[src/rtl/tdm_pkg.sv]
// Shared definitions for the mux-based TDM link: FSM state codes, default
// geometry, and the channel-index width helper used by both link ends.
package tdm_pkg;

    localparam int unsigned N_CH_DEF = 4;
    localparam int unsigned W_DEF    = 8;

    localparam logic [0:0] ST_HUNT   = 1'b0;
    localparam logic [0:0] ST_LOCKED = 1'b1;

    // A single-channel link still needs a 1-bit index.
    function automatic int unsigned cw_of(input int unsigned n_ch);
        return (n_ch <= 1) ? 1 : $clog2(n_ch);
    endfunction

endpackage

[src/rtl/tdm_slot_buf.sv]
// Shadow frame buffer with indexed writes, plus the publish register that
// presents a completed frame together with a one-cycle valid strobe.
module tdm_slot_buf
    import tdm_pkg::*;
#(
    parameter int unsigned N_CH = N_CH_DEF,
    parameter int unsigned W    = W_DEF,
    parameter int unsigned CW   = cw_of(N_CH)
) (
    input  logic              clk,
    input  logic              rst,
    input  logic              wr_en,
    input  logic [CW-1:0]     wr_idx,
    input  logic [W-1:0]      wr_data,
    input  logic              publish,
    output logic [N_CH*W-1:0] out_data,
    output logic              out_valid
);

    logic [N_CH-1:0][W-1:0] shadow_q;
    logic [N_CH-1:0][W-1:0] merged;
    logic [N_CH-1:0][W-1:0] out_data_q;
    logic                   out_valid_q;

    // The final beat is not in the shadow yet at its accepting edge, so the
    // publish path takes it straight from the write port.
    always_comb begin
        merged = shadow_q;
        if (wr_en) begin
            merged[wr_idx] = wr_data;
        end
    end

    always_ff @(posedge clk or posedge rst) begin
        if (rst) begin
            shadow_q <= '0;
        end else if (wr_en) begin
            shadow_q[wr_idx] <= wr_data;
        end
    end

    always_ff @(posedge clk or posedge rst) begin
        if (rst) begin
            out_data_q  <= '0;
            out_valid_q <= 1'b0;
        end else begin
            out_valid_q <= publish;
            if (publish) begin
                out_data_q <= merged;
            end
        end
    end

    assign out_data  = out_data_q;
    assign out_valid = out_valid_q;

endmodule

[src/rtl/tdm_demux.sv]
// TDM receive end: locks onto the channel-0 sync flag, steers beats into
// their slots and publishes each complete frame via tdm_slot_buf.
module tdm_demux
    import tdm_pkg::*;
#(
    parameter int unsigned N_CH = N_CH_DEF,
    parameter int unsigned W    = W_DEF,
    parameter int unsigned CW   = cw_of(N_CH)
) (
    input  logic              clk,
    input  logic              rst,
    input  logic              in_valid,
    input  logic              in_sync,
    input  logic [W-1:0]      in_data,
    output logic [N_CH*W-1:0] out_data,
    output logic              out_valid,
    output logic              locked,
    output logic [CW-1:0]     ch_idx,
    output logic              sync_err
);

    localparam logic [CW-1:0] LAST_IDX = CW'(N_CH - 1);
    localparam logic [CW-1:0] ONE_IDX  = (N_CH > 1) ? CW'(1) : '0;

    logic [0:0]    state_q, state_d;
    logic [CW-1:0] idx_q, idx_d;
    logic          err_q, err_d;
    logic          wr_en;
    logic [CW-1:0] wr_idx;
    logic          publish;

    always_comb begin
        state_d = state_q;
        idx_d   = idx_q;
        err_d   = 1'b0;
        wr_en   = 1'b0;
        wr_idx  = in_sync ? '0 : idx_q;
        publish = 1'b0;

        if (in_valid) begin
            case (state_q)
                ST_HUNT: begin
                    if (in_sync) begin
                        wr_en   = 1'b1;
                        state_d = ST_LOCKED;
                        idx_d   = ONE_IDX;
                        publish = (N_CH == 1);
                    end
                end
                ST_LOCKED: begin
                    if (in_sync) begin
                        // Early sync drops the partial frame; its slots get
                        // overwritten before the next publish.
                        err_d   = (idx_q != '0);
                        wr_en   = 1'b1;
                        idx_d   = ONE_IDX;
                        publish = (N_CH == 1);
                    end else if (idx_q == '0) begin
                        err_d   = 1'b1;
                        state_d = ST_HUNT;
                        idx_d   = '0;
                    end else begin
                        wr_en = 1'b1;
                        if (idx_q == LAST_IDX) begin
                            publish = 1'b1;
                            idx_d   = '0;
                        end else begin
                            idx_d = idx_q + CW'(1);
                        end
                    end
                end
                default: begin
                    state_d = ST_HUNT;
                    idx_d   = '0;
                end
            endcase
        end
    end

    always_ff @(posedge clk or posedge rst) begin
        if (rst) begin
            state_q <= ST_HUNT;
            idx_q   <= '0;
            err_q   <= 1'b0;
        end else begin
            state_q <= state_d;
            idx_q   <= idx_d;
            err_q   <= err_d;
        end
    end

    tdm_slot_buf #(
        .N_CH (N_CH),
        .W    (W),
        .CW   (CW)
    ) u_slot_buf (
        .clk       (clk),
        .rst       (rst),
        .wr_en     (wr_en),
        .wr_idx    (wr_idx),
        .wr_data   (in_data),
        .publish   (publish),
        .out_data  (out_data),
        .out_valid (out_valid)
    );

    assign locked   = (state_q == ST_LOCKED);
    assign ch_idx   = idx_q;
    assign sync_err = err_q;

endmodule
[config.mk]
export PLATFORM = ihp-sg13g2
export DESIGN_NAME = tdm_demux
export DESIGN_NICKNAME = d
export VERILOG_FILES = /design/src/rtl/tdm_pkg.sv /design/src/rtl/tdm_slot_buf.sv /design/src/rtl/tdm_demux.sv
export SDC_FILE = /design/constraint.sdc
export NUM_CORES = 1
export LEC_CHECK = 0
export ABC_AREA = 1
export BUFFER_PORTS_ARGS = -buffer_cell sg13g2_buf_2
export CORE_MARGIN = 22
export CORE_UTILIZATION = 47
export CTS_BUF_LIST = sg13g2_buf_8
export CTS_CLUSTER_DIAMETER = 200
export DETAILED_ROUTE_END_ITERATION = 6
export GPL_TIMING_DRIVEN = 0
export PLACE_DENSITY = 0.78
export SYNTH_ARGS = -nofsm -noshare
export SYNTH_HDL_FRONTEND = slang
export SYNTH_SLANG_ARGS = --single-unit
[constraint.sdc]
create_clock -name clk -period 1.51 [get_ports clk]
set_clock_uncertainty 0.05 [all_clocks]
set_input_delay 0.151 -clock clk [delete_from_list [all_inputs] [get_ports clk]]
set_output_delay 0.151 -clock clk [all_outputs]
set_load 0.005 [all_outputs]
==> metrics.txt, run 1 <==
share of cells above drive strength 1 0.2269; Placement Setup Slack -36.86 ps; largest net degree at the start of global routing 17; number of global-route vias before repair 2109; CTS tree built; P&R area growth vs syn 22.00%; GRT overflow 0; synth cell count leaders nand2_1 (69), dfrbpq_1 (61), inv_1 (38), nand3_1 (34), o21ai_1 (17); Metal4 Routed Length 170 um; share of power burned in registers 0.590; peak supply drop 7.873 mV; Tmin final 1372 ps; worst path required time 1560 ps; max-fanout violation count 1; drt initial violations 90; # diodes 0; min-delay worst type input pin to register; die height 144.1 um; Routed WL per cell 25.38 um; Mapped Nets 276; Worst-Skew Late Latency 220 ps; synth top area cells dfrbpq_1 (63%), nand2_1 (11%), nand3_1 (6.5%); nets@finish 368; Int Power 4.262 mW; length of routed wiring on Metal2 4831 um; status complete, but fails checks; Max Buffers Root-to-Sink 2; first-pass GRT wire length 13890 um; dominant synthesized flop cell dfrbpq_1; clock sinks 61; vias per cell 5.599; depth of the CTS H-tree 4; Sw Ratio 0.1962; Seq/Total Area, Yosys 0.6344; Setup Viol. Count Final 0; Setup TNS 0 ps; Mapped Avg Cell Area 17.84 um^2; CP dominant cell by count nand2_2; Max-cap violations 0; area share of the largest cell type after synthesis 0.6344; DRC violations left 0; PortBufs 48; failing checks max-fanout violations; crit share post-route 0.9087; Pwr Density 922.8 mW/mm^2; synthesis-stage register bit count 61; CTS Root Cell buf_8; Synth Warn # 1; Total GRT Usage 0.06130; top-count cell post-synth nand2_1; sw power 1.041 mW; setup ws final 137.9 ps; Metal3 wire len 4058 um; power share of the clock group 0.239; RSZ-0062 raised after global routing no; DRT Pass-1 Iters 4; Die ar. 0.02077 mm^2; crit-path cells nand2_2, nor2b_2, buf_4, buf_2, nand2_2, inv_4, buf_8, buf_1, nand3_1, nand2_1; CP startpoint kind register; Fill cells 525; post-DP HPWL 6960 um; DRT Wirelength 9059 um; Final Hold Vio Count 0; Comb power frac 0.171; Reg clk slew, reported paths 30 ps; Mapped Cells 264; Slew Viols, Final 0; Core Rows 26; number of placed I/O pins 49; total core area 0.009812 mm^2; Num CTS Buffers 17; critical path type register to register; hold buffer count at CTS 0; Initial Util 0.4800; mapped cell area 0.004710 mm^2; post-route ant nets 0; f_max 728.8 MHz; Die X 144.1 um; kind of end point of the critical path register; Slew headroom 0.9033; initial antenna violation count 0; Worst Path Max Fanout 8; Synth area leader dfrbpq_1; TAP cells 0; crit path DAT 1420 ps; Worst path max stage delay 200 ps; DR vias 1999; GPL Wtd Cong 0.5284; slowest cell on the critical path dfrbpq_1; Synth cell types 19; Worst-Margin Slew 242.5 ps; Leakage 289.4 nW
-- power groups by stage --
stage	clock network (mW)	logic (mW)	registers (mW)
2_1_floorplan	0	0.466	3.13
3_3_place_gp	0	0.877	3.14
3_5_place_dp	0	0.921	3.15
4_1_cts	1.28	0.931	3.14
5_1_grt	1.35	1.02	3.17
6_report	1.27	0.904	3.13
-- per-stage QoR --
step | utilization | cells | total power [mW] | cell area [um^2] | hold WS, ps
floorplan | - | 264 | 3.595 | 4710 | 200.2
global placement | 0.5244 | 312 | 4.014 | 5146 | 231.9
detailed placement | 0.5399 | 333 | 4.068 | 5298 | 233.9
CTS | 0.5840 | 355 | 5.350 | 5730 | 45.10
global route | 0.5856 | 357 | 5.545 | 5746 | 45.92
finish | 0.5856 | 357 | 5.303 | 5746 | 57.76
-- per-layer routing --
metal	global-route usage	share of wire	vias up
Metal3	0.09746	0.45	31
Metal2	0.1546	0.53	908
Metal1	-	-	1060
Metal5	0	0	-
Metal4	0	0.019	0
-- state kept, by name, indices dropped and copies added, names as in the netlist --
signal	count
u_slot_buf.out_data	32
sync_err	1
u_slot_buf.shadow_q	24
u_slot_buf.out_valid	1
ch_idx	2
locked	1
-- timing repair --
item / CTS / global route
endpoints found under the setup margin: 13 / 18
resized for setup: 0 / 1
setup buffers: 2 / 2
cloned: 0 / 0
pin swaps: 1 / 1
-- critical path, delay by kind of cell, from the launching register on --
kind	cells	cell delay, ps
buffers and inverters	5	540
and+or+nand+nor	5	470
DFF	1	200
-- worst paths after layout --
| check | from | end | slack (ps) | cells past startpoint |
|---|---|---|---|---|
| setup reg to reg | locked | u_slot_buf.out_data[12] | 140 | 10 |
| min in group asynchronous | rst | u_slot_buf.shadow_q[10] | 490 | 4 |
| setup / recovery | locked | u_slot_buf.out_data[12] | 140 | 10 |
| hold reg to reg | u_slot_buf.out_data[22] | u_slot_buf.out_data[22] | 240 | 2 |
| hold / removal | in_data[5] | u_slot_buf.out_data[29] | 60 | 3 |
| max in group asynchronous | rst | u_slot_buf.out_data[18] | 590 | 5 |
-- area by class of cell --
| type | instances | area, um^2 | area share |
|---|---|---|---|
| clock buffers | 17 | 401.0 | 0.06978 |
| repair buffers | 73 | 618.7 | 0.1077 |
| flip-flops and latches | 61 | 2988 | 0.5201 |
| plain buffers | 10 | 145.2 | 0.02526 |
| inverters | 39 | 217.7 | 0.03789 |
| multi-input cells | 154 | 1359 | 0.2365 |
| clock inverters | 3 | 16.33 | 0.002842 |
-- cells in the final DEF, fill, tap and decap left out --
cell type	Yosys	routed
buf_1	0	24
nor2_1	2	2
o21ai_1	17	17
xnor2_1	1	1
nand2_1	69	69
nand3_1	34	34
a21o_1	1	1
and2_1	16	16
nor2_2	1	1
nand2_2	2	2
inv_1	38	41
a21oi_1	1	1
buf_8	3	20
mux2_1	8	8
buf_2	5	54
inv_4	1	1
dfrbpq_1	61	61
nor2b_1	1	1
nor2b_2	1	1
buf_4	2	2
-- cells by family after synthesis --
| kind of cell | count (synthesis) | synth area share |
|---|---|---|
| buf+inv | 49 | 0.07704 |
| simple gates | 126 | 0.2173 |
| mux | 8 | 0.03082 |
| xor+xnor | 1 | 0.003082 |
| flops | 61 | 0.6344 |
| compound gates | 19 | 0.03737 |
No activity file was read; power rests on OpenSTA's default activity.
==> run 2: changes to the inputs <==
- CELL_PAD_IN_SITES_DETAIL_PLACEMENT: not set -> 1
- CELL_PAD_IN_SITES_GLOBAL_PLACEMENT: not set -> 1
- CORE_UTILIZATION: 47 -> 40
- PLACE_DENSITY: 0.78 -> 0.82
==> run 2 against run 1 <==
The run still ends with max-fanout violations unresolved. Via count up 0.65%. Cell count unchanged. Hold slack worse by 8.0 ps. Core utilization down 8.2 points. Global-route usage about the same. Critical endpoint is now u_slot_buf.out_data[22]. Clock-buffer cell count unchanged. Clock power about the same.
==> metrics.txt, run 2 (synthesis results as in run 1) <==
GRT overflow 0 (unchanged); # diodes 0 (unchanged); Slew headroom 0.9041 (about the same); DRT Pass-1 Iters 4 (unchanged); peak supply drop 6.238 mV (-21%); crit-path cells nand2_2, nor2b_2, buf_4, buf_2, nand2_2, buf_1, buf_2, buf_1, nand2_1, nand2_1; non-filler cells, final 357 (unchanged); clock sinks 61 (unchanged); GPL Wtd Cong 0.5089 (-3.7%); Worst-Skew Late Latency 230 ps (about the same); worst path required time 1560 ps (about the same); Metal2 usage 0.1540 (-0.0005762); number of global-route vias before repair 2269 (+7.6%); Slew Viols, Final 0 (unchanged); critical path type register to register; DRT Wirelength 10110 um (+12%); hold buffer count at CTS 0 (unchanged); Leakage 355.4 nW (+23%); DP Area 0.005305 mm^2 (+0.14%); Worst Path Max Fanout 8 (unchanged); initial antenna violation count 0 (unchanged); Max Buffers Root-to-Sink 2 (unchanged); most common cell after layout, fill and taps aside nand2_1; Power, Total 5.324 mW (+0.39%); largest net degree at the start of global routing 17 (unchanged); DRC violations left 0 (unchanged); post-DP HPWL 7769 um (+12%); Core Rows 28 (+7.7%); CP startpoint kind register; share of cells above drive strength 1 0.2353 (+0.008403); Final Hold Vio Count 0 (unchanged); delay-heaviest family, CP buffers and inverters; Setup TNS 0 ps (unchanged); GRT Metal4 Usage 0.001964 (+0.001964); setup ws final 136.4 ps (-1.491 ps); Num CTS Buffers 17 (unchanged); number of placed I/O pins 49 (unchanged); Worst-Margin Slew 240.5 ps (-1.963 ps); Die ar. 0.02326 mm^2 (+12%); Initial Util 0.4121 (-0.06797); Worst path max stage delay 200 ps (about the same); f_max 728.0 MHz (-0.11%); Routed WL per cell 28.31 um (+12%); CTS Root Cell buf_8; Cells after DPL 334 (+0.30%); first-pass GRT wire length 15390 um (+11%); Placement Setup Slack -69.14 ps (-32.27 ps); hold_ws 49.72 ps (-8.038 ps); die height 152.5 um (+5.8%); crit share post-route 0.9096 (+0.0009874); total core area 0.01143 mm^2 (+16%); final instance area 0.005752 mm^2 (about the same); Total GRT Usage 0.06090 (-0.0003977); crit path DAT 1430 ps (about the same); vias per cell 5.636 (+0.65%); min-delay worst type input pin to register; status complete, but fails checks; failing checks max-fanout violations; Reg clk slew, reported paths 30 ps (about the same); grt Metal3 use 0.09497 (-0.002491); Pwr Density 925.6 mW/mm^2 (+0.30%); Setup Viol. Count Final 0 (unchanged); WP buf/inv 5 (unchanged); depth of the CTS H-tree 4 (unchanged); TAP cells 0 (unchanged); most frequent cells in the layout nand2_1 (69), dfrbpq_1 (61), buf_2 (57); nets@finish 368 (unchanged); Max-cap violations 0 (unchanged); max-fanout violation count 1 (unchanged); kind of end point of the critical path register; Die X 152.5 um (+5.8%); P&R area growth vs syn 22.11% (about the same); CTS tree built; busiest layer in global routing Metal2; drt initial violations 95 (+5.6%); DR vias 2012 (+0.65%); Tmin final 1374 ps (+1.491 ps); Util after Layout 0.5032 (-0.08244); post-route ant nets 0 (unchanged); PortBufs 48 (unchanged); Fill cells 784 (+49%); RSZ-0062 raised after global routing no; slowest cell on the critical path dfrbpq_1; max reg flops 32 (unchanged)
==> run 2: power by group <==
part	internal [mW]	switching, mW	total, mW
clock network	0.822	0.444	1.27
logic	0.474	0.453	0.927
registers	2.97	0.164	3.13
total	4.26	1.06	5.32
==> run 2: final cells by class <==
| cell class | instances | area (um^2) | area share |
|---|---|---|---|
| Buffer | 10 | 145.2 | 0.02524 |
| Clock buffer | 17 | 401.0 | 0.06972 |
| Clock inverter | 3 | 16.33 | 0.002839 |
| Inverter | 39 | 217.7 | 0.03785 |
| Multi-Input combinational cell | 154 | 1359 | 0.2363 |
| Sequential cell | 61 | 2988 | 0.5196 |
| Timing Repair Buffer | 73 | 624.2 | 0.1085 |
==> run 2: repair_timing <==
action | in CTS | in global routing
resized for setup | 0 | 4
hold endpoints to repair | 0 | 0
setup buffers | 3 | 0
setup endpoints to repair | 15 | 14
pin swaps | 1 | 0
==> run 2: worst paths after layout <==
kind,startpoint,to,slack [ps],cells after the start
setup / recovery,locked,u_slot_buf.out_data[22],140,10
hold / removal,in_data[1],u_slot_buf.out_data[25],50,3
setup reg to reg,locked,u_slot_buf.out_data[22],140,10
hold reg to reg,u_slot_buf.out_data[16],u_slot_buf.out_data[16],240,2
max in group asynchronous,rst,u_slot_buf.out_data[3],600,5
min in group asynchronous,rst,u_slot_buf.shadow_q[15],240,3
==> run 2: per-layer routing <==
layer	part of all wire	up-vias	routed length [um]
Metal2	0.55	928	5546
Metal4	0.022	0	221
Metal5	0	-	0
Metal1	-	1057	-
Metal3	0.43	27	4336
==> run 2: worst reg2reg max path, delay by kind of cell (launching register included) <==
family                 cells  stage delay, ps
and+or+nand+nor            5             400
buffers and inverters      5             600
DFF                        1             200
